File: config.mk
export PLATFORM = asap7
export DESIGN_NAME = warp_fetch_pipe_flat
export DESIGN_NICKNAME = d
export VERILOG_FILES = /design/src/rtl/fetch_pkg.sv /design/src/rtl/warp_fetch_pipe_if.sv /design/src/rtl/fetch_port_pipe.sv /design/src/rtl/warp_fetch_pipe.sv /design/src/flat_wrapper.sv
export SDC_FILE = /design/constraint.sdc
export NUM_CORES = 1
export LEC_CHECK = 0
export BUFFER_PORTS_ARGS = -buffer_cell BUFx3_ASAP7_75t_R
export CAP_MARGIN = 0
export CORE_ASPECT_RATIO = 2
export CORE_UTILIZATION = 35
export CORNER = TC
export CTS_CLUSTER_DIAMETER = 40
export DETAILED_ROUTE_END_ITERATION = 10
export HOLD_SLACK_MARGIN = 15.0
export SYNTH_ARGS = -nofsm -noshare
export SYNTH_HDL_FRONTEND = slang
export SYNTH_SLANG_ARGS = --single-unit
File: constraint.sdc
# times in ps, capacitances in fF
create_clock -name clk -period 790 [get_ports clk]
set_clock_uncertainty 20 [all_clocks]
set_input_delay 158 -clock clk [delete_from_list [all_inputs] [get_ports clk]]
set_output_delay 158 -clock clk [all_outputs]
set_load 2 [all_outputs]
File: src/rtl/fetch_pkg.sv
// Shared types and helpers for the warp fetch stage.
// Widths are maxima; each port zero-extends its own warp count and PC width.
package fetch_pkg;

  localparam int NUM_WARPS_DEF = 8;
  localparam int WARP_IDX_W    = $clog2(NUM_WARPS_DEF);
  localparam int MAX_WARPS     = 64;
  localparam int MAX_ADDR_W    = 64;

  typedef struct packed {
    logic                  valid;
    logic [MAX_ADDR_W-1:0] pc;
    logic [MAX_WARPS-1:0]  warp;
  } fetch_stage_t;

  function automatic logic is_onehot(input logic [MAX_WARPS-1:0] v);
    return (v != '0) && ((v & (v - MAX_WARPS'(1))) == '0);
  endfunction

  // One bit of a packed PC select: col[w] holds bit b of warp w's PC.
  function automatic logic onehot_mux(input logic [MAX_WARPS-1:0] sel,
                                      input logic [MAX_WARPS-1:0] col);
    return |(sel & col);
  endfunction

endpackage

File: src/rtl/warp_fetch_pipe_if.sv
// Scheduler / I-cache / decode signals of the multi-port fetch stage.
interface warp_fetch_pipe_if #(
  parameter int NUM_WARPS = 8,
  parameter int NUM_PORTS = 2,
  parameter int ADDR_W    = 32,
  parameter int IDX_W     = 12
);
  logic [NUM_WARPS*ADDR_W-1:0]  pc_in;
  logic [NUM_PORTS*NUM_WARPS-1:0] grant;
  logic [NUM_WARPS-1:0]         flush;
  logic [NUM_PORTS*NUM_WARPS-1:0] issue_accept;
  logic [NUM_PORTS-1:0]         icache_en;
  logic [NUM_PORTS*IDX_W-1:0]   icache_addr;
  logic [NUM_PORTS*32-1:0]      icache_rdata;
  logic [NUM_PORTS-1:0]         out_valid;
  logic [NUM_PORTS-1:0]         out_ready;
  logic [NUM_PORTS*32-1:0]      out_instr;
  logic [NUM_PORTS*ADDR_W-1:0]  out_pc;
  logic [NUM_PORTS*NUM_WARPS-1:0] out_warp;

  modport master (
    output pc_in, grant, flush, icache_rdata, out_ready,
    input  issue_accept, icache_en, icache_addr, out_valid, out_instr, out_pc, out_warp
  );

  modport slave (
    input  pc_in, grant, flush, icache_rdata, out_ready,
    output issue_accept, icache_en, icache_addr, out_valid, out_instr, out_pc, out_warp
  );
endinterface

File: src/rtl/fetch_port_pipe.sv
// One fetch port: warp PC select, I-cache request and ICACHE_LAT-deep tracking pipe.
module fetch_port_pipe
  import fetch_pkg::*;
#(
  parameter int NUM_WARPS  = 8,
  parameter int ADDR_W     = 32,
  parameter int IDX_W      = 12,
  parameter int ICACHE_LAT = 2
) (
  input  logic                        clk,
  input  logic                        rst_n,
  input  logic [NUM_WARPS*ADDR_W-1:0] pc_in,
  input  logic [NUM_WARPS-1:0]        grant,
  input  logic [NUM_WARPS-1:0]        flush,
  input  logic                        out_ready,
  input  logic [31:0]                 icache_rdata,
  output logic [NUM_WARPS-1:0]        issue_accept,
  output logic                        icache_en,
  output logic [IDX_W-1:0]            icache_addr,
  output logic                        out_valid,
  output logic [31:0]                 out_instr,
  output logic [ADDR_W-1:0]           out_pc,
  output logic [NUM_WARPS-1:0]        out_warp
);

  fetch_stage_t         stage_q [ICACHE_LAT];
  fetch_stage_t         stage_d [ICACHE_LAT];
  fetch_stage_t         fresh;
  fetch_stage_t         tail;
  logic [MAX_WARPS-1:0] grant_x;
  logic [MAX_WARPS-1:0] flush_x;
  logic [MAX_WARPS-1:0] pc_col;
  logic [ADDR_W-1:0]    sel_pc;
  logic                 grant_ok;
  logic                 stall;
  logic                 unused_tail;

  assign grant_x  = MAX_WARPS'(grant);
  assign flush_x  = MAX_WARPS'(flush);
  assign grant_ok = is_onehot(grant_x);
  assign tail     = stage_q[ICACHE_LAT-1];

  assign out_valid   = tail.valid;
  assign out_pc      = ADDR_W'(tail.pc);
  assign out_warp    = NUM_WARPS'(tail.warp);
  assign out_instr   = icache_rdata;
  assign unused_tail = ^{tail.pc, tail.warp};

  assign stall     = out_valid & ~out_ready;
  assign icache_en = ~stall;

  // A malformed grant still drives warp 0's PC so the cache address stays defined.
  always_comb begin
    sel_pc = '0;
    pc_col = '0;
    for (int b = 0; b < ADDR_W; b++) begin
      pc_col = '0;
      for (int w = 0; w < NUM_WARPS; w++) pc_col[w] = pc_in[w*ADDR_W + b];
      sel_pc[b] = grant_ok ? onehot_mux(grant_x, pc_col) : pc_in[b];
    end
  end

  assign issue_accept = (grant_ok && !stall) ? (grant & ~flush) : '0;
  assign icache_addr  = IDX_W'(sel_pc - ADDR_W'(4));

  assign fresh = '{valid: |issue_accept, pc: MAX_ADDR_W'(sel_pc), warp: grant_x};

  // Flush is applied after the hold/advance choice so it wins over both.
  always_comb begin
    stage_d[0] = stall ? stage_q[0] : fresh;
    for (int s = 1; s < ICACHE_LAT; s++) stage_d[s] = stall ? stage_q[s] : stage_q[s-1];
    for (int s = 0; s < ICACHE_LAT; s++)
      if (|(stage_d[s].warp & flush_x)) stage_d[s].valid = 1'b0;
  end

  always_ff @(posedge clk) begin
    if (!rst_n) begin
      for (int s = 0; s < ICACHE_LAT; s++) stage_q[s] <= '0;
    end else begin
      for (int s = 0; s < ICACHE_LAT; s++) stage_q[s] <= stage_d[s];
    end
  end

endmodule

File: src/rtl/warp_fetch_pipe.sv
// Multi-port SIMT instruction fetch: NUM_PORTS independent fetch_port_pipe instances.
module warp_fetch_pipe
  import fetch_pkg::*;
#(
  parameter int NUM_WARPS  = NUM_WARPS_DEF,
  parameter int NUM_PORTS  = 2,
  parameter int ADDR_W     = 32,
  parameter int IDX_W      = 12,
  parameter int ICACHE_LAT = 2
) (
  input logic              clk,
  input logic              rst_n,
  warp_fetch_pipe_if.slave bus
);

  for (genvar p = 0; p < NUM_PORTS; p++) begin : g_port
    fetch_port_pipe #(
      .NUM_WARPS  (NUM_WARPS),
      .ADDR_W     (ADDR_W),
      .IDX_W      (IDX_W),
      .ICACHE_LAT (ICACHE_LAT)
    ) u_port (
      .clk          (clk),
      .rst_n        (rst_n),
      .pc_in        (bus.pc_in),
      .grant        (bus.grant[p*NUM_WARPS +: NUM_WARPS]),
      .flush        (bus.flush),
      .out_ready    (bus.out_ready[p]),
      .icache_rdata (bus.icache_rdata[p*32 +: 32]),
      .issue_accept (bus.issue_accept[p*NUM_WARPS +: NUM_WARPS]),
      .icache_en    (bus.icache_en[p]),
      .icache_addr  (bus.icache_addr[p*IDX_W +: IDX_W]),
      .out_valid    (bus.out_valid[p]),
      .out_instr    (bus.out_instr[p*32 +: 32]),
      .out_pc       (bus.out_pc[p*ADDR_W +: ADDR_W]),
      .out_warp     (bus.out_warp[p*NUM_WARPS +: NUM_WARPS])
    );
  end

endmodule
File: src/flat_wrapper.sv
// flat-port wrapper written by rule: the top's interface ports become plain ports
module warp_fetch_pipe_flat import fetch_pkg::*;
#(
  parameter int NUM_WARPS  = NUM_WARPS_DEF,
  parameter int NUM_PORTS  = 2,
  parameter int ADDR_W     = 32,
  parameter int IDX_W      = 12,
  parameter int ICACHE_LAT = 2
)
  (clk, rst_n, bus_pc_in, bus_grant, bus_flush, bus_icache_rdata, bus_out_ready, bus_issue_accept, bus_icache_en, bus_icache_addr, bus_out_valid, bus_out_instr, bus_out_pc, bus_out_warp);
  warp_fetch_pipe_if #(.NUM_WARPS(NUM_WARPS), .NUM_PORTS(NUM_PORTS), .ADDR_W(ADDR_W), .IDX_W(IDX_W)) bus_i ();
  input logic clk;
  input logic rst_n;
  input wire logic [$bits(bus_i.pc_in)-1:0] bus_pc_in;
  input wire logic [$bits(bus_i.grant)-1:0] bus_grant;
  input wire logic [$bits(bus_i.flush)-1:0] bus_flush;
  input wire logic [$bits(bus_i.icache_rdata)-1:0] bus_icache_rdata;
  input wire logic [$bits(bus_i.out_ready)-1:0] bus_out_ready;
  output wire logic [$bits(bus_i.issue_accept)-1:0] bus_issue_accept;
  output wire logic [$bits(bus_i.icache_en)-1:0] bus_icache_en;
  output wire logic [$bits(bus_i.icache_addr)-1:0] bus_icache_addr;
  output wire logic [$bits(bus_i.out_valid)-1:0] bus_out_valid;
  output wire logic [$bits(bus_i.out_instr)-1:0] bus_out_instr;
  output wire logic [$bits(bus_i.out_pc)-1:0] bus_out_pc;
  output wire logic [$bits(bus_i.out_warp)-1:0] bus_out_warp;
  assign bus_i.pc_in = bus_pc_in;
  assign bus_i.grant = bus_grant;
  assign bus_i.flush = bus_flush;
  assign bus_i.icache_rdata = bus_icache_rdata;
  assign bus_i.out_ready = bus_out_ready;
  assign bus_issue_accept = bus_i.issue_accept;
  assign bus_icache_en = bus_i.icache_en;
  assign bus_icache_addr = bus_i.icache_addr;
  assign bus_out_valid = bus_i.out_valid;
  assign bus_out_instr = bus_i.out_instr;
  assign bus_out_pc = bus_i.out_pc;
  assign bus_out_warp = bus_i.out_warp;
  warp_fetch_pipe #(.NUM_WARPS(NUM_WARPS), .NUM_PORTS(NUM_PORTS), .ADDR_W(ADDR_W), .IDX_W(IDX_W), .ICACHE_LAT(ICACHE_LAT)) u_core (.clk(clk), .rst_n(rst_n), .bus(bus_i));
endmodule
# Word-level counts from Yosys, hierarchy flattened
# Memory sizes are Yosys's and may differ from the RTL's.
# Cells that the tools add are included.
[op_classes]
add_sub_neg = 4
muxes = 80
bitwise = 83
n_reduce_logical = 80
[ops]
columns = ["op", "count"]
rows = [
  ["$reduce_or 64->1", 68],
  ["$mux 129", 8],
  ["$and 8x8->8", 66],
  ["$and 64x8->64", 4],
  ["$and 8x64->64", 2],
  ["$logic_not 64->1", 2],
  ["$reduce_bool 64->1", 2],
  ["$mux 1", 70],
  ["$sub 12x3->12 const B", 2],
  ["$sub 8x1->9 const B", 2],
  ["$mux 8", 2],
  ["$reduce_or 8->1", 2],
  ["$not 8->8", 1],
  ["$logic_and 1x1->1", 4],
  ["$not 1->1", 4],
  ["$or 1x1->1", 4],
  ["$and 1x1->1", 2],
  ["$logic_not 1->1", 2],
]
[word_totals]
regBits = 0
ramBits = 516
out_inout_bits = 188
wordCells = 249
memories = 2
[mem_list]
columns = ["memory", "words", "width", "read_ports", "rd_clocked_by_memory_dff", "wr", "line", "text"]
rows = [
  ["u_core.g_port[0].u_port.stage_q", 2, 129, 2, 0, 2, "fetch_port_pipe.sv:26", "fetch_stage_t stage_q [ICACHE_LAT];"],
  ["u_core.g_port[1].u_port.stage_q", 2, 129, 2, 0, 2, "fetch_port_pipe.sv:26", ""],
]

# Longest topological paths before layout
# Gate-level depths: netlist of run 1.
[logic_depth]
word_depth = 12
mapped_depth = 11
depth_no_buf = 8

# Modules after synthesis
# From an unflattened synthesis of run 1, not the netlist that was laid out.
[unflattened]
cells_unflattened = 1378
area_unflattened_um2 = 166.329
[by_module_without_submodules]
columns = ["mod", "n_inst", "cells_each", "area_per_inst_um2", "seq_area_each_um2"]
rows = [
  ["fetch_port_pipe", 2, 689, 83.164, 23.911],
]

# Worst setup path before layout of run 1
# Ideal clock, no wire load.
[synth_timing]
path_type = "input -> output"
startpoint = "in bus_grant[1]"
endpoint = "out bus_icache_addr[9]"
arrival_ps = 473.0
required_ps = 612.0
slack_ps = 139.0
cell_stages = 10
path_buffers = 2
cell_sequence = "BUFx2 MAJx2 OA21x2 OR3x1 BUFx2 AND3x1 AO21x1 OR4x2 OR3x1 XNOR2x1"
[synth_via]
elab_chain_cells = 6
word_cells_on_any_way = 36
classes_between = "add/sub: 2; mux: 10; bitwise: 11; reduce/logical: 13"
[synth_lines]
columns = ["element", "line", "text"]
rows = [
  ["start: declaration", "flat_wrapper.sv:15", "input wire logic [$bits(bus_i.grant)-1:0] bus_grant;"],
  ["$sub 8x1->9", "fetch_pkg.sv:17", "return (v != '0) && ((v & (v - MAX_WARPS'(1))) == '0);"],
  ["$and 8x64->64", "fetch_pkg.sv:17", ""],
  ["$logic_not 64->1", "fetch_pkg.sv:17", ""],
  ["$logic_and 1x1->1", "fetch_pkg.sv:17", ""],
  ["$mux 1", "fetch_port_pipe.sv:59", "sel_pc[b] = grant_ok ? onehot_mux(grant_x, pc_col) : pc_in[b];"],
  ["$sub 12x3->12 *", "fetch_port_pipe.sv:64", "assign icache_addr = IDX_W'(sel_pc - ADDR_W'(4));"],
  ["end: declaration", "flat_wrapper.sv:21", "output wire logic [$bits(bus_i.icache_addr)-1:0] bus_icache_addr;"],
]
# Mark *: on every way between the ends. The rest lies on a longest branch, timed or not.

# Worst setup path in the final report of run 1
[layout_timing]
startpoint = "in bus_grant[3]"
endpoint = "out bus_icache_addr[11]"
# The elaborated chain is that of the path after synthesis.

==> report_table.html, run 1 <==
<table>
<tr><th>Metric</th><th>Value</th></tr>
<tr><th colspan="2">Status</th></tr>
<tr><td>Run status</td><td>finished, final reports clean</td></tr>
<tr><th colspan="2">Yosys</th></tr>
<tr><td>Number of warning messages in the yosys log</td><td>1</td></tr>
<tr><td>Post-synth design cell area</td><td>167 um2</td></tr>
<tr><td>Mean instance size in the synthesized netlist</td><td>0.120 um2</td></tr>
<tr><td>Synth async-reset ratio</td><td>0</td></tr>
<tr><td>#FFs+latches synth</td><td>164</td></tr>
<tr><td>Post-Synthesis Cells</td><td>1389</td></tr>
<tr><td>Sequential cell area fraction in the yosys report</td><td>0.286</td></tr>
<tr><td>Distinct cell type count of the synthesized netlist</td><td>35</td></tr>
<tr><td>Most used DFF post-synth</td><td>DFFHQNx1_ASAP7_75t_R</td></tr>
<tr><td>Number of nets produced by synthesis</td><td>1737</td></tr>
<tr><th colspan="2">Job</th></tr>
<tr><td>Number of violations of the max-capacitance limit</td><td>0</td></tr>
<tr><th colspan="2">Detailed routing</th></tr>
<tr><td>Initial DRC count</td><td>509</td></tr>
<tr><td>DRC Markers</td><td>0</td></tr>
<tr><td>M3 wire length</td><td>2680 um</td></tr>
<tr><td>Number of nets with antenna violations after detailed routing</td><td>0</td></tr>
<tr><td>DR vias</td><td>15100</td></tr>
<tr><td>M4 wire length</td><td>1140 um</td></tr>
<tr><td>Via density</td><td>8.33</td></tr>
<tr><td>DRT M2 WL</td><td>2340 um</td></tr>
<tr><td>Highest Signal Layer</td><td>M6</td></tr>
<tr><td>Per-cell routed wire length</td><td>3.48 um</td></tr>
<tr><td>Drt total wl</td><td>6300 um</td></tr>
<tr><td>Number of optimization iterations in the first detailed-route pass</td><td>6</td></tr>
<tr><th colspan="2">STA</th></tr>
<tr><td>Slew at the pin closest to its max-slew limit</td><td>271 ps</td></tr>
<tr><td>Minimum clock period</td><td>741 ps</td></tr>
<tr><td>Setup_tns</td><td>0 ps</td></tr>
<tr><td>Period utilisation layout</td><td>0.937</td></tr>
<tr><td>Pins Over Slew Limit</td><td>0</td></tr>
<tr><td>Unrepaired setup endpoints after global routing</td><td>no</td></tr>
<tr><td>Max_slew headroom</td><td>0.152</td></tr>
<tr><td>Final-report hold violation count</td><td>0</td></tr>
<tr><td>Final setup fails</td><td>0</td></tr>
<tr><td>Max Freq</td><td>1.35 GHz</td></tr>
<tr><th colspan="2">Worst setup path</th></tr>
<tr><td>Slowest Stage Delay on Critical Path</td><td>62 ps</td></tr>
<tr><td>Worst reg2reg path startpoint</td><td>u_core.g_port[0].u_port.stage_q[0][257]$_SDFFE_PP0N_</td></tr>
<tr><td>Cell chain of the critical path</td><td>BUFx3 &gt; OR4x1 &gt; OR5x1 &gt; AND4x1 &gt; AND2x2 &gt; AO21x1 &gt; OR4x2 &gt; OR4x1 &gt; XNOR2x1 &gt; BUFx3</td></tr>
<tr><td>Worst setup path startpoint</td><td>bus_grant[3]</td></tr>
<tr><td>Destination of the worst register-to-register timing path</td><td>u_core.g_port[0].u_port.stage_q[0][76]$_SDFFE_PN0N_</td></tr>
<tr><td>FF-to-FF setup slack</td><td>332 ps</td></tr>
<tr><td>Endpoint type of the worst setup path</td><td>output pin</td></tr>
<tr><td>Arrival time at the worst endpoint</td><td>563 ps</td></tr>
<tr><td>Critical-path maximum fanout</td><td>11</td></tr>
<tr><td>Cell with the largest stage delay on the worst path</td><td>OR4x2_ASAP7_75t_R</td></tr>
<tr><td>Required time worst endpoint</td><td>612 ps</td></tr>
<tr><td>Startpoint type of the worst setup path</td><td>input pin</td></tr>
<tr><td>Setup CP Type</td><td>in2out</td></tr>
<tr><td>Number of cell instances on the worst register-to-register path</td><td>6</td></tr>
<tr><th colspan="2">Global routing</th></tr>
<tr><td>Vias in the first global route</td><td>13100</td></tr>
<tr><td>Pin count of the biggest net entering global routing</td><td>102</td></tr>
<tr><td>Overall global routing resource usage</td><td>0.127</td></tr>
<tr><td>Leftover overflow at the end of global routing</td><td>0</td></tr>
<tr><td>Global-route wire length before repair</td><td>8760 um</td></tr>
<tr><th colspan="2">Floorplan</th></tr>
<tr><td>Core ar.</td><td>474 um2</td></tr>
<tr><td>Number of rows in the core area</td><td>114</td></tr>
<tr><td>Die extent in y</td><td>32.9 um</td></tr>
<tr><td>Total Die Area</td><td>575 um2</td></tr>
<tr><td>Die Span X</td><td>17.5 um</td></tr>
<tr><td>Number of placed I/O pins</td><td>536</td></tr>
<tr><td>Initial core utilization</td><td>0.353</td></tr>
<tr><th colspan="2">Clocking</th></tr>
<tr><td>CTS tree</td><td>done</td></tr>
<tr><td>CTS root buffer</td><td>BUFx8_ASAP7_75t_R</td></tr>
<tr><td>Total clock sinks</td><td>164</td></tr>
<tr><td>Clock-pin transition on the worst setup and hold timing paths</td><td>15 ps</td></tr>
<tr><td>Count of hold buffers inserted by post-cts repair</td><td>0</td></tr>
<tr><td>Post-CTS setup repair buffer count</td><td>0</td></tr>
<tr><td>Number of buffers on the longest clock path</td><td>2</td></tr>
<tr><td>Number of resized instances in the post-cts repair step</td><td>0</td></tr>
<tr><td>Level count of the clock H-tree</td><td>4</td></tr>
<tr><td>TritonCTS Buffers</td><td>17</td></tr>
<tr><td>Clk Latency, worst-skew pair</td><td>80 ps</td></tr>
<tr><th colspan="2">Cells and area</th></tr>
<tr><td>Register with the most flip-flops</td><td>u_core.g_port.u_port.stage_q</td></tr>
<tr><td>Fraction of layout cells with a size suffix above 1</td><td>0.472</td></tr>
<tr><td>Area of combinational cells with multiple inputs</td><td>93.3 um2</td></tr>
<tr><td>Biggest regs</td><td>u_core.g_port.u_port.stage_q (164)</td></tr>
<tr><td>Most common cell after layout, fill and taps aside</td><td>BUFx3_ASAP7_75t_R</td></tr>
<tr><td>Flip-flop count of the largest register after layout</td><td>164</td></tr>
<tr><td>Area overhead of the layout relative to synthesis</td><td>19.6%</td></tr>
<tr><td>Post-layout net count</td><td>1915</td></tr>
<tr><td>Number of fill cells</td><td>2474</td></tr>
<tr><td>Number of antenna diodes</td><td>0</td></tr>
<tr><td>Area occupied by registers</td><td>47.8 um2</td></tr>
<tr><td>Leading cell types in the layout, fill and taps excluded</td><td>BUFx3_ASAP7_75t_R, DFFHQNx1_ASAP7_75t_R, AO22x1_ASAP7_75t_R, INVx1_ASAP7_75t_R, OA211x2_ASAP7_75t_R</td></tr>
<tr><td>Number of non-filler instances in the completed layout</td><td>1808</td></tr>
<tr><th colspan="2">Power and ir drop</th></tr>
<tr><td>Leakage power</td><td>173 nW</td></tr>
<tr><td>Post-layout total power</td><td>0.738 mW</td></tr>
<tr><td>Maximum resistive drop on vdd</td><td>2870 uV</td></tr>
<tr><td>Pwr Density</td><td>3690 mW/mm2</td></tr>
<tr><th colspan="2">Place</th></tr>
<tr><td>RD Place Congestion</td><td>0.620</td></tr>
<tr><td>Number of port buffers</td><td>407</td></tr>
<tr><td>Number of placed cells counting well taps</td><td>1776</td></tr>
<tr><td>Half-perimeter wire length after detailed placement</td><td>4950 um</td></tr>
<tr><th colspan="2">Min path</th></tr>
<tr><td>Number of instances on the worst hold path</td><td>2</td></tr>
<tr><td>HP Start</td><td>u_core.g_port[1].u_port.stage_q[0][77]$_SDFFE_PN0N_</td></tr>
<tr><td>Endpoint of the worst hold-timing path</td><td>u_core.g_port[1].u_port.stage_q[0][206]$_SDFFE_PN0N_</td></tr>
<tr><td>Min-Delay Path Class</td><td>reg2reg</td></tr>
</table>
kinds of logic (layout without fill, tap and decap cells):
group	after synthesis	in the layout	synth area share
DFF	164	164	0.286
and+or+nand+nor	309	309	0.167
buffers and inverters	413	604	0.156
xor gates and xnor gates	16	16	0.0158
adders and majority gates	2	2	0.00157
AOI/OAI and AO/OA	485	485	0.373
synth_stat cells (44+ instances only):
library cell	number	area, um2
AO21x1_ASAP7_75t_R	46	4.02
AO221x1_ASAP7_75t_R	66	9.62
AND2x2_ASAP7_75t_R	51	4.46
NAND2x1_ASAP7_75t_R	94	8.22
NOR2x1_ASAP7_75t_R	44	3.85
OR3x1_ASAP7_75t_R	54	4.72
BUFx2_ASAP7_75t_R	270	19.7
INVx1_ASAP7_75t_R	140	6.12
AO22x1_ASAP7_75t_R	153	20.1
OA211x2_ASAP7_75t_R	114	13.3
AO222x2_ASAP7_75t_R	51	8.92
DFFHQNx1_ASAP7_75t_R	164	47.8
critical path: cells and delay by family:
family / cells / cell delay (ps)
AO/OA/AOI/OAI: 1 / 33
XOR/XNOR: 1 / 23
buffers and inverters: 2 / 39
AND/OR/NAND/NOR: 6 / 304
power by group:
group          internal (mW)  leakage (nW)  switching (mW)
Clock                  0.188          12.0           0.119
Sequential             0.258          37.0         0.00723
Combinational         0.0917           124          0.0731
layout make-up:
type,count,area share
clock inverters,11,0.00823
repair buffers,432,0.189
flip-flops and latches,164,0.239
multi-input cells,812,0.466
clock buffers,21,0.0329
well taps,228,0.0332
inverters,140,0.0310
how the worst max path moves through the flow:
stage	to	slack, ps	cells after the start
after floorplan	bus_icache_addr[9]	139	10
after global placement	bus_icache_addr[11]	58	10
after detailed placement	bus_icache_addr[9]	53	10
after CTS	bus_icache_addr[9]	52	10
after global routing	bus_icache_addr[11]	40	10
final	bus_icache_addr[11]	49	10
stage by stage:
step | worst slack, ps | util | cell area (um2) | hold WS, ps
floorplan | 139 | - | 167 | 54.2
global placement | 57.6 | 0.405 | 192 | 55.2
detailed placement | 52.7 | 0.405 | 192 | 55.7
CTS | 52.4 | 0.422 | 200 | 51.0
global route | 40.1 | 0.422 | 200 | 53.3
finish | 49.4 | 0.422 | 200 | 50.6
per-layer routing:
metal,vias up,GRT usage
M1,5319,-
M2,8053,0.294
M4,209,0.0855
M6,0,0.00264
M7,-,0
M3,1427,0.228
M5,44,0.0211
Power figures use the tool's default switching activity.
==> run 2, diff against run 1 <==
- MAX_ROUTING_LAYER: unset -> M5
==> run 2 against run 1 <==
  * Final cell count is the same
  * Setup slack improved by 3.6 ps
  * Non-clock buffer count unchanged
  * Clock power down 7.5%
  * Clock-buffer cell count shrank 1
==> report_table.html, run 2 (synthesized netlist as in run 1, its figures left out) <==
<table>
<tr><th>Metric</th><th>Value</th></tr>
<tr><th colspan="2">Power and ir drop</th></tr>
<tr><td>Leakage power</td><td>172 nW (-0.67%)</td></tr>
<tr><td>Fraction of power consumed by sequential logic</td><td>0.371 (+0.011)</td></tr>
<tr><td>Maximum resistive drop on vdd</td><td>3010 uV (+5.0%)</td></tr>
<tr><td>Switching power of the nets</td><td>0.199 mW (-0.19%)</td></tr>
<tr><td>Design internal power</td><td>0.516 mW (-4.1%)</td></tr>
<tr><td>Part of the power in the clock network</td><td>0.399 (-0.018)</td></tr>
<tr><td>Switching share of power</td><td>0.278 (+0.00794)</td></tr>
<tr><td>Pwr Density</td><td>3580 mW/mm2 (-2.8%)</td></tr>
<tr><td>Part of the power in combinational logic</td><td>0.230 (+0.007)</td></tr>
<tr><th colspan="2">Floorplan</th></tr>
<tr><td>Number of placed I/O pins</td><td>536 (unchanged)</td></tr>
<tr><td>Die extent in y</td><td>32.9 um (unchanged)</td></tr>
<tr><td>Number of rows in the core area</td><td>114 (unchanged)</td></tr>
<tr><td>Die Span X</td><td>17.5 um (unchanged)</td></tr>
<tr><td>Total Die Area</td><td>575 um2 (unchanged)</td></tr>
<tr><td>Initial core utilization</td><td>0.353 (unchanged)</td></tr>
<tr><td>Core ar.</td><td>474 um2 (unchanged)</td></tr>
<tr><th colspan="2">Detailed routing</th></tr>
<tr><td>Number of nets with antenna violations after detailed routing</td><td>0 (unchanged)</td></tr>
<tr><td>DRC Markers</td><td>0 (unchanged)</td></tr>
<tr><td>M4 wire length</td><td>1090 um (-4.0%)</td></tr>
<tr><td>DRT M2 WL</td><td>2370 um (+1.2%)</td></tr>
<tr><td>Initial DRC count</td><td>487 (-4.3%)</td></tr>
<tr><td>M3 wire length</td><td>2560 um (-4.3%)</td></tr>
<tr><td>Number of optimization iterations in the first detailed-route pass</td><td>4 (-2)</td></tr>
<tr><td>Via density</td><td>8.31 (-0.13%)</td></tr>
<tr><td>Per-cell routed wire length</td><td>3.46 um (-0.65%)</td></tr>
<tr><td>DR vias</td><td>15000 (-0.13%)</td></tr>
<tr><td>Drt total wl</td><td>6260 um (-0.65%)</td></tr>
<tr><th colspan="2">Clocking</th></tr>
<tr><td>Clock-pin transition on the worst setup and hold timing paths</td><td>15 ps (about the same)</td></tr>
<tr><td>Number of buffers on the longest clock path</td><td>2 (unchanged)</td></tr>
<tr><td>Total clock sinks</td><td>164 (unchanged)</td></tr>
<tr><td>Number of resized instances in the post-cts repair step</td><td>0 (unchanged)</td></tr>
<tr><td>CTS tree</td><td>done</td></tr>
<tr><td>Level count of the clock H-tree</td><td>4 (unchanged)</td></tr>
<tr><td>Count of hold buffers inserted by post-cts repair</td><td>0 (unchanged)</td></tr>
<tr><td>Clk Latency, worst-skew pair</td><td>83 ps (+2 ps)</td></tr>
<tr><td>Post-CTS setup repair buffer count</td><td>0 (unchanged)</td></tr>
<tr><td>CTS root buffer</td><td>BUFx8_ASAP7_75t_R</td></tr>
<tr><td>TritonCTS Buffers</td><td>17 (unchanged)</td></tr>
<tr><th colspan="2">Cells and area</th></tr>
<tr><td>Most common cell after layout, fill and taps aside</td><td>BUFx3_ASAP7_75t_R</td></tr>
<tr><td>Leading cell types in the layout, fill and taps excluded</td><td>BUFx3_ASAP7_75t_R, DFFHQNx1_ASAP7_75t_R, AO22x1_ASAP7_75t_R, INVx1_ASAP7_75t_R, OA211x2_ASAP7_75t_R</td></tr>
<tr><td>Number of fill cells</td><td>2432 (-1.7%)</td></tr>
<tr><td>Area overhead of the layout relative to synthesis</td><td>19.4%</td></tr>
<tr><td>Final standard cell utilization of the core</td><td>0.421 (-0.000923)</td></tr>
<tr><td>Post-layout net count</td><td>1915 (unchanged)</td></tr>
<tr><td>Number of antenna diodes</td><td>0 (unchanged)</td></tr>
<tr><td>Register with the most flip-flops</td><td>u_core.g_port.u_port.stage_q</td></tr>
<tr><td>Biggest regs</td><td>u_core.g_port.u_port.stage_q (164)</td></tr>
<tr><td>Fraction of layout cells with a size suffix above 1</td><td>0.472 (unchanged)</td></tr>
<tr><td>Flip-flop count of the largest register after layout</td><td>164 (unchanged)</td></tr>
<tr><th colspan="2">Global routing</th></tr>
<tr><td>Routing usage on M4</td><td>0.0855 (about the same)</td></tr>
<tr><td>Vias in the first global route</td><td>13000 (-0.70%)</td></tr>
<tr><td>Overall global routing resource usage</td><td>0.164 (+0.0369)</td></tr>
<tr><td>Global-route wire length before repair</td><td>8630 um (-1.5%)</td></tr>
<tr><td>Highest-utilization routing layer at the global route stage</td><td>M2</td></tr>
<tr><td>M2 usage</td><td>0.294 (about the same)</td></tr>
<tr><td>Pin count of the biggest net entering global routing</td><td>102 (unchanged)</td></tr>
<tr><td>M3 routing resource usage after global routing</td><td>0.215 (-0.0132)</td></tr>
<tr><td>Leftover overflow at the end of global routing</td><td>0 (unchanged)</td></tr>
<tr><th colspan="2">STA</th></tr>
<tr><td>Final-report hold violation count</td><td>0 (unchanged)</td></tr>
<tr><td>Slew at the pin closest to its max-slew limit</td><td>265 ps (-5.81 ps)</td></tr>
<tr><td>Pins Over Slew Limit</td><td>0 (unchanged)</td></tr>
<tr><td>Unrepaired setup endpoints after global routing</td><td>no</td></tr>
<tr><td>Final setup fails</td><td>0 (unchanged)</td></tr>
<tr><td>Setup_tns</td><td>0 ps (unchanged)</td></tr>
<tr><td>Period utilisation layout</td><td>0.933 (-0.00451)</td></tr>
<tr><td>Max_slew headroom</td><td>0.170 (+0.0182)</td></tr>
<tr><td>Max Freq</td><td>1.36 GHz (+0.48%)</td></tr>
<tr><td>Minimum clock period</td><td>737 ps (-3.57 ps)</td></tr>
<tr><th colspan="2">Worst setup path</th></tr>
<tr><td>Arrival time at the worst endpoint</td><td>559 ps (-4 ps)</td></tr>
<tr><td>Required time worst endpoint</td><td>612 ps (about the same)</td></tr>
<tr><td>Worst reg2reg path startpoint</td><td>u_core.g_port[0].u_port.stage_q[0][257]$_SDFFE_PP0N_</td></tr>
<tr><td>Number of cell instances on the worst register-to-register path</td><td>6 (unchanged)</td></tr>
<tr><td>Cell class contributing the biggest share of worst-path delay</td><td>simple AND/OR/NAND/NOR gates</td></tr>
<tr><td>Cell chain of the critical path</td><td>BUFx3 &gt; OR4x1 &gt; OR5x1 &gt; AND4x1 &gt; AND2x2 &gt; AO21x1 &gt; OR4x2 &gt; OR3x1 &gt; XNOR2x1 &gt; BUFx3</td></tr>
<tr><td>Slowest Stage Delay on Critical Path</td><td>62 ps (about the same)</td></tr>
<tr><td>Endpoint type of the worst setup path</td><td>output pin</td></tr>
<tr><td>Setup CP Type</td><td>in2out</td></tr>
<tr><td>Startpoint type of the worst setup path</td><td>input pin</td></tr>
<tr><td>Cell mode on critical path</td><td>BUFx3_ASAP7_75t_R</td></tr>
<tr><td>Destination of the worst register-to-register timing path</td><td>u_core.g_port[0].u_port.stage_q[0][76]$_SDFFE_PN0N_</td></tr>
<tr><td>FF-to-FF setup slack</td><td>341 ps (+9 ps)</td></tr>
<tr><td>Cell with the largest stage delay on the worst path</td><td>OR4x2_ASAP7_75t_R</td></tr>
<tr><td>Critical-path maximum fanout</td><td>11 (unchanged)</td></tr>
<tr><td>Number of buffers and inverters on the critical path</td><td>2 (unchanged)</td></tr>
<tr><th colspan="2">Place</th></tr>
<tr><td>Half-perimeter wire length after detailed placement</td><td>4920 um (-0.51%)</td></tr>
<tr><td>Number of port buffers</td><td>407 (unchanged)</td></tr>
<tr><td>RD Place Congestion</td><td>0.695 (+12%)</td></tr>
<tr><th colspan="2">Status</th></tr>
<tr><td>Run status</td><td>finished, final reports clean</td></tr>
<tr><th colspan="2">Min path</th></tr>
<tr><td>HP Start</td><td>u_core.g_port[1].u_port.stage_q[0][79]$_SDFFE_PN0N_</td></tr>
<tr><td>Number of instances on the worst hold path</td><td>2 (unchanged)</td></tr>
<tr><td>Endpoint of the worst hold-timing path</td><td>u_core.g_port[1].u_port.stage_q[0][208]$_SDFFE_PN0N_</td></tr>
<tr><td>Min-Delay Path Class</td><td>reg2reg</td></tr>
<tr><th colspan="2">Job</th></tr>
<tr><td>Number of violations of the max-capacitance limit</td><td>0 (unchanged)</td></tr>
</table>
run 2: cell count changes in the layout (fill, tap and decap cells not counted):
cell and change:
BUFx24_ASAP7_75t_R -2, BUFx4f_ASAP7_75t_R +1, CKINVDCx5p33_ASAP7_75t_R +1
run 2: per-layer routing:
layer / part of all wire / vias to the layer above
M1: - / 5318
M2: 0.38 / 8051
M3: 0.41 / 1420
M4: 0.17 / 243
M5: 0.039 / 0
M6: 0 / 0
M7: 0 / -
run 2: worst max-delay path by stage:
stage | to | cells past startpoint | startpoint
floorplan | bus_icache_addr[9] | 10 | bus_grant[1]
global placement | bus_icache_addr[11] | 10 | bus_grant[3]
detailed placement | bus_icache_addr[9] | 10 | bus_grant[3]
CTS | bus_icache_addr[9] | 10 | bus_grant[3]
global route | bus_icache_addr[9] | 10 | bus_grant[3]
finish | bus_icache_addr[9] | 10 | bus_grant[3]
run 2: per-stage QoR:
step	instances	power [mW]	instance area, um2	hold slack (ps)	setup WS (ps)
5_1_grt	1808	0.733	200	57.2	38.0
2_1_floorplan	1389	0.382	167	54.2	139
3_3_place_gp	1776	0.436	192	55.6	59.1
4_1_cts	1808	0.717	200	55.6	55.7
6_report	1808	0.716	200	55.4	53.0
3_5_place_dp	1776	0.436	192	56.0	55.5
run 2: cell type report:
cell class              count  area (um2)  share of cell area
clock buffers              20        5.83              0.0292
clock inverters            12        1.97             0.00986
inverters                 140        6.21              0.0311
multi-input cells         812        93.3               0.467
flip-flops and latches    164        47.8               0.240
well taps                 228        6.65              0.0333
repair buffers            432        37.8               0.190
run 2: tightest hold or removal path: stages, from the launching register on:
cell	delay, ps
DFFHQNx1_ASAP7_75t_R	48
INVx1_ASAP7_75t_R	10
OA211x2_ASAP7_75t_R	30
run 2: power by group through the flow:
stage          combinational (mW)  clock (mW)  sequential, mW
2_1_floorplan               0.111           0           0.271
3_3_place_gp                0.164           0           0.272
3_5_place_dp                0.164           0           0.272
4_1_cts                     0.164       0.288           0.266
5_1_grt                     0.171       0.296           0.266
6_report                    0.165       0.285           0.265
==> run 3, diff against run 2 <==
- ABC_CLOCK_PERIOD_IN_PS: unset -> 790
- SYNTH_HIERARCHICAL: unset -> 1
- SYNTH_MINIMUM_KEEP_SIZE: unset -> 0
==> run 3 against run 2 <==
  * Sequential cell count is the same
  * Power rose by 3.1%
  * Critical path depth grew 1
  * Clock power increased by 11%
  * Sequential power barely moved
  * Final area is 0.29% higher
  * Clock-buffer cell count is 1 higher
  * Maximum frequency is 0.15% higher
  * First-iteration DRC count grew 4.9%
  * Register-to-register slack improved by 9 ps
==> report_table.html, run 3 <==
<table>
<tr><th>Metric</th><th>Value</th></tr>
<tr><th colspan="2">Power and ir drop</th></tr>
<tr><td>Fraction of power consumed by sequential logic</td><td>0.358 (-0.013)</td></tr>
<tr><td>Design internal power</td><td>0.540 mW (+4.7%)</td></tr>
<tr><td>Pwr Density</td><td>3690 mW/mm2 (+2.8%)</td></tr>
<tr><td>Switching share of power</td><td>0.268 (-0.0109)</td></tr>
<tr><td>Switching power of the nets</td><td>0.198 mW (-0.88%)</td></tr>
<tr><td>Leakage power</td><td>173 nW (+0.84%)</td></tr>
<tr><td>Post-layout total power</td><td>0.738 mW (+3.1%)</td></tr>
<tr><td>Part of the power in the clock network</td><td>0.426 (+0.027)</td></tr>
<tr><td>Maximum resistive drop on vdd</td><td>1570 uV (-48%)</td></tr>
<tr><td>Part of the power in combinational logic</td><td>0.216 (-0.014)</td></tr>
<tr><th colspan="2">STA</th></tr>
<tr><td>Minimum clock period</td><td>736 ps (-1.13 ps)</td></tr>
<tr><td>Setup_tns</td><td>0 ps (unchanged)</td></tr>
<tr><td>Unrepaired setup endpoints after global routing</td><td>no</td></tr>
<tr><td>Final setup fails</td><td>0 (unchanged)</td></tr>
<tr><td>Max_slew headroom</td><td>0.265 (+0.0941)</td></tr>
<tr><td>Final-report hold violation count</td><td>0 (unchanged)</td></tr>
<tr><td>Period utilisation layout</td><td>0.932 (-0.00143)</td></tr>
<tr><td>Slew at the pin closest to its max-slew limit</td><td>235 ps (-30.1 ps)</td></tr>
<tr><td>Pins Over Slew Limit</td><td>0 (unchanged)</td></tr>
<tr><td>Max Freq</td><td>1.36 GHz (+0.15%)</td></tr>
<tr><th colspan="2">Yosys</th></tr>
<tr><td>Number of nets produced by synthesis</td><td>1726 (-0.63%)</td></tr>
<tr><td>Post-synth design cell area</td><td>166 um2 (-0.56%)</td></tr>
<tr><td>Mean instance size in the synthesized netlist</td><td>0.121 um2 (+0.24%)</td></tr>
<tr><td>Top-count cell post-synth</td><td>BUFx2_ASAP7_75t_R</td></tr>
<tr><td>Synth async-reset ratio</td><td>0 (unchanged)</td></tr>
<tr><td>Cell types with the highest counts after synthesis</td><td>BUFx2_ASAP7_75t_R, DFFHQNx1_ASAP7_75t_R, INVx1_ASAP7_75t_R, AO22x1_ASAP7_75t_R, OA211x2_ASAP7_75t_R</td></tr>
<tr><td>Most used DFF post-synth</td><td>DFFHQNx1_ASAP7_75t_R</td></tr>
<tr><td>#FFs+latches synth</td><td>164 (unchanged)</td></tr>
<tr><td>Sequential cell area fraction in the yosys report</td><td>0.288 (+0.00160)</td></tr>
<tr><td>Post-synthesis cell type with the largest combined area</td><td>DFFHQNx1_ASAP7_75t_R</td></tr>
<tr><td>Post-Synthesis Cells</td><td>1378 (-0.79%)</td></tr>
<tr><td>Number of warning messages in the yosys log</td><td>35 (+34)</td></tr>
<tr><td>Main area contributors after synthesis</td><td>DFFHQNx1_ASAP7_75t_R, BUFx2_ASAP7_75t_R, AO22x1_ASAP7_75t_R</td></tr>
<tr><td>Area share of the largest cell type after synthesis</td><td>0.288 (+0.00160)</td></tr>
<tr><td>Distinct cell type count of the synthesized netlist</td><td>30 (-14%)</td></tr>
<tr><th colspan="2">Floorplan</th></tr>
<tr><td>Total Die Area</td><td>572 um2 (-0.51%)</td></tr>
<tr><td>Initial core utilization</td><td>0.355 (+0.00239)</td></tr>
<tr><td>Die Span X</td><td>17.4 um (-0.25%)</td></tr>
<tr><td>Die extent in y</td><td>32.8 um (-0.26%)</td></tr>
<tr><td>Number of placed I/O pins</td><td>536 (unchanged)</td></tr>
<tr><td>Core ar.</td><td>468 um2 (-1.2%)</td></tr>
<tr><td>Number of rows in the core area</td><td>113 (-0.88%)</td></tr>
<tr><th colspan="2">Job</th></tr>
<tr><td>Number of violations of the max-capacitance limit</td><td>0 (unchanged)</td></tr>
<tr><th colspan="2">Clocking</th></tr>
<tr><td>Number of resized instances in the post-cts repair step</td><td>0 (unchanged)</td></tr>
<tr><td>Post-CTS setup repair buffer count</td><td>0 (unchanged)</td></tr>
<tr><td>Count of hold buffers inserted by post-cts repair</td><td>0 (unchanged)</td></tr>
<tr><td>Clock-pin transition on the worst setup and hold timing paths</td><td>14 ps (about the same)</td></tr>
<tr><td>TritonCTS Buffers</td><td>17 (unchanged)</td></tr>
<tr><td>Clk Latency, worst-skew pair</td><td>82 ps (about the same)</td></tr>
<tr><td>CTS root buffer</td><td>BUFx8_ASAP7_75t_R</td></tr>
<tr><td>Level count of the clock H-tree</td><td>4 (unchanged)</td></tr>
<tr><td>Number of buffers on the longest clock path</td><td>2 (unchanged)</td></tr>
<tr><td>Total clock sinks</td><td>164 (unchanged)</td></tr>
<tr><td>CTS tree</td><td>done</td></tr>
<tr><th colspan="2">Cells and area</th></tr>
<tr><td>Area of all placed cells without fillers</td><td>200 um2 (+0.29%)</td></tr>
<tr><td>Biggest regs</td><td>u_core/g_port.u_port/stage_q (164)</td></tr>
<tr><td>Most common cell after layout, fill and taps aside</td><td>BUFx3_ASAP7_75t_R</td></tr>
<tr><td>Number of fill cells</td><td>2457 (+1.0%)</td></tr>
<tr><td>Post-layout net count</td><td>1907 (-0.42%)</td></tr>
<tr><td>Register with the most flip-flops</td><td>u_core/g_port.u_port/stage_q</td></tr>
<tr><td>Number of antenna diodes</td><td>0 (unchanged)</td></tr>
<tr><td>Area overhead of the layout relative to synthesis</td><td>20.4%</td></tr>
<tr><td>Leading cell types in the layout, fill and taps excluded</td><td>BUFx3_ASAP7_75t_R, DFFHQNx1_ASAP7_75t_R, INVx1_ASAP7_75t_R, AO22x1_ASAP7_75t_R, OA211x2_ASAP7_75t_R</td></tr>
<tr><td>Fraction of layout cells with a size suffix above 1</td><td>0.473 (+0.00176)</td></tr>
<tr><td>Flip-flop count of the largest register after layout</td><td>164 (unchanged)</td></tr>
<tr><th colspan="2">Place</th></tr>
<tr><td>Half-perimeter wire length after detailed placement</td><td>4830 um (-1.8%)</td></tr>
<tr><td>Area after DPL</td><td>191 um2 (-0.33%)</td></tr>
<tr><td>RD Place Congestion</td><td>0.662 (-4.8%)</td></tr>
<tr><td>Number of port buffers</td><td>407 (unchanged)</td></tr>
<tr><th colspan="2">Worst setup path</th></tr>
<tr><td>Worst reg2reg path startpoint</td><td>u_core/g_port[0].u_port/stage_q[0][257]$_SDFFE_PP0N_</td></tr>
<tr><td>Cell chain of the critical path</td><td>BUFx3 &gt; OR4x1 &gt; OR5x1 &gt; AND4x2 &gt; AOI21x1 &gt; BUFx3 &gt; AOI22x1 &gt; AND2x2 &gt; AND4x1 &gt; XOR2x1 &gt; BUFx3</td></tr>
<tr><td>Slowest Stage Delay on Critical Path</td><td>62 ps (about the same)</td></tr>
<tr><td>Arrival time at the worst endpoint</td><td>558 ps (about the same)</td></tr>
<tr><td>Cell mode on critical path</td><td>BUFx3_ASAP7_75t_R</td></tr>
<tr><td>Endpoint type of the worst setup path</td><td>output pin</td></tr>
<tr><td>Worst setup path startpoint</td><td>bus_grant[0]</td></tr>
<tr><td>Startpoint type of the worst setup path</td><td>input pin</td></tr>
<tr><td>Setup CP Type</td><td>in2out</td></tr>
<tr><td>Cell class contributing the biggest share of worst-path delay</td><td>simple AND/OR/NAND/NOR gates</td></tr>
<tr><td>Required time worst endpoint</td><td>612 ps (about the same)</td></tr>
<tr><td>Cell with the largest stage delay on the worst path</td><td>BUFx3_ASAP7_75t_R</td></tr>
<tr><td>Critical-path maximum fanout</td><td>37 (+26)</td></tr>
<tr><td>Number of buffers and inverters on the critical path</td><td>3 (+1)</td></tr>
<tr><th colspan="2">Min path</th></tr>
<tr><td>HP Start</td><td>u_core/g_port[1].u_port/stage_q[0][95]$_SDFFE_PN0N_</td></tr>
<tr><td>Min-Delay Path Class</td><td>reg2reg</td></tr>
<tr><th colspan="2">Detailed routing</th></tr>
<tr><td>Initial DRC count</td><td>511 (+4.9%)</td></tr>
<tr><td>Number of optimization iterations in the first detailed-route pass</td><td>4 (unchanged)</td></tr>
<tr><td>Number of nets with antenna violations after detailed routing</td><td>0 (unchanged)</td></tr>
<tr><td>DRC Markers</td><td>0 (unchanged)</td></tr>
<tr><td>Via density</td><td>8.05 (-3.2%)</td></tr>
<tr><td>DR vias</td><td>14500 (-3.7%)</td></tr>
<tr><td>Drt total wl</td><td>6040 um (-3.4%)</td></tr>
<tr><td>Per-cell routed wire length</td><td>3.36 um (-2.9%)</td></tr>
<tr><th colspan="2">Global routing</th></tr>
<tr><td>Global-route wire length before repair</td><td>8480 um (-1.8%)</td></tr>
<tr><td>Pin count of the biggest net entering global routing</td><td>99 (-2.9%)</td></tr>
<tr><td>Leftover overflow at the end of global routing</td><td>0 (unchanged)</td></tr>
<tr><td>Vias in the first global route</td><td>13200 (+1.7%)</td></tr>
<tr><td>Overall global routing resource usage</td><td>0.160 (-0.00408)</td></tr>
<tr><th colspan="2">Status</th></tr>
<tr><td>Run status</td><td>finished, final reports clean</td></tr>
</table>
run 3: layer usage:
layer	GRT usage	up-vias	wire length, um
M1	-	5304	-
M4	0.0630	317	794
M7	-	-	0
M5	0.0524	0	384
M6	-	0	0
M2	0.254	7607	2130
M3	0.237	1242	2740
run 3: logic make-up after synthesis:
kind of cell / synth area share
buffers and inverters: 0.158
AOI/OAI and AO/OA: 0.371
DFF: 0.288
and+or+nand+nor: 0.165
adders and majority gates: 0.00158
xor gates and xnor gates: 0.0158
run 3: worst paths after layout:
kind,cells past startpoint,slack (ps),endpoint
worst min register to register,2,50,u_core/g_port[1].u_port/stage_q[0][224]$_SDFFE_PN0N_
worst max-delay path,11,54,bus_icache_addr[11]
worst max register to register,8,350,u_core/g_port[0].u_port/stage_q[0][257]$_SDFFE_PP0N_
worst min-delay path,2,50,u_core/g_port[1].u_port/stage_q[0][224]$_SDFFE_PN0N_
run 3: worst register-to-register path, delay by kind of cell (launching register included):
| family | cells | stage delay (ps) |
|---|---|---|
| buffers and inverters | 3 | 162 |
| and+or+nand+nor | 3 | 102 |
| DFF | 1 | 75 |
| AOI/OAI and AO/OA | 2 | 71 |
run 3: final cells by class:
cell class	instances	area (um2)	area share
clock buffers	21	6.82	0.0341
well taps	226	6.59	0.0329
clock inverters	11	2.20	0.0110
inverters	152	6.71	0.0335
repair buffers	432	37.9	0.189
multi-input cells	792	92.2	0.460
flip-flops and latches	164	47.8	0.239
run 3: power by group through the flow:
stage / logic [mW] / clock network, mW / registers (mW)
floorplan: 0.106 / 0 / 0.270
global placement: 0.158 / 0 / 0.271
detailed placement: 0.159 / 0 / 0.271
CTS: 0.159 / 0.318 / 0.264
global route: 0.165 / 0.325 / 0.264
finish: 0.160 / 0.315 / 0.264
run 3: per-stage QoR:
| stage | hold WS (ps) | utilization | worst slack (ps) | cells |
|---|---|---|---|---|
| 2_1_floorplan | 47.6 | - | 141 | 1378 |
| 6_report | 49.9 | 0.428 | 54.1 | 1798 |
| 5_1_grt | 52.5 | 0.428 | 46.3 | 1798 |
| 4_1_cts | 49.7 | 0.428 | 60.1 | 1798 |
| 3_3_place_gp | 50.4 | 0.409 | 65.8 | 1766 |
| 3_5_place_dp | 50.9 | 0.409 | 60.5 | 1766 |
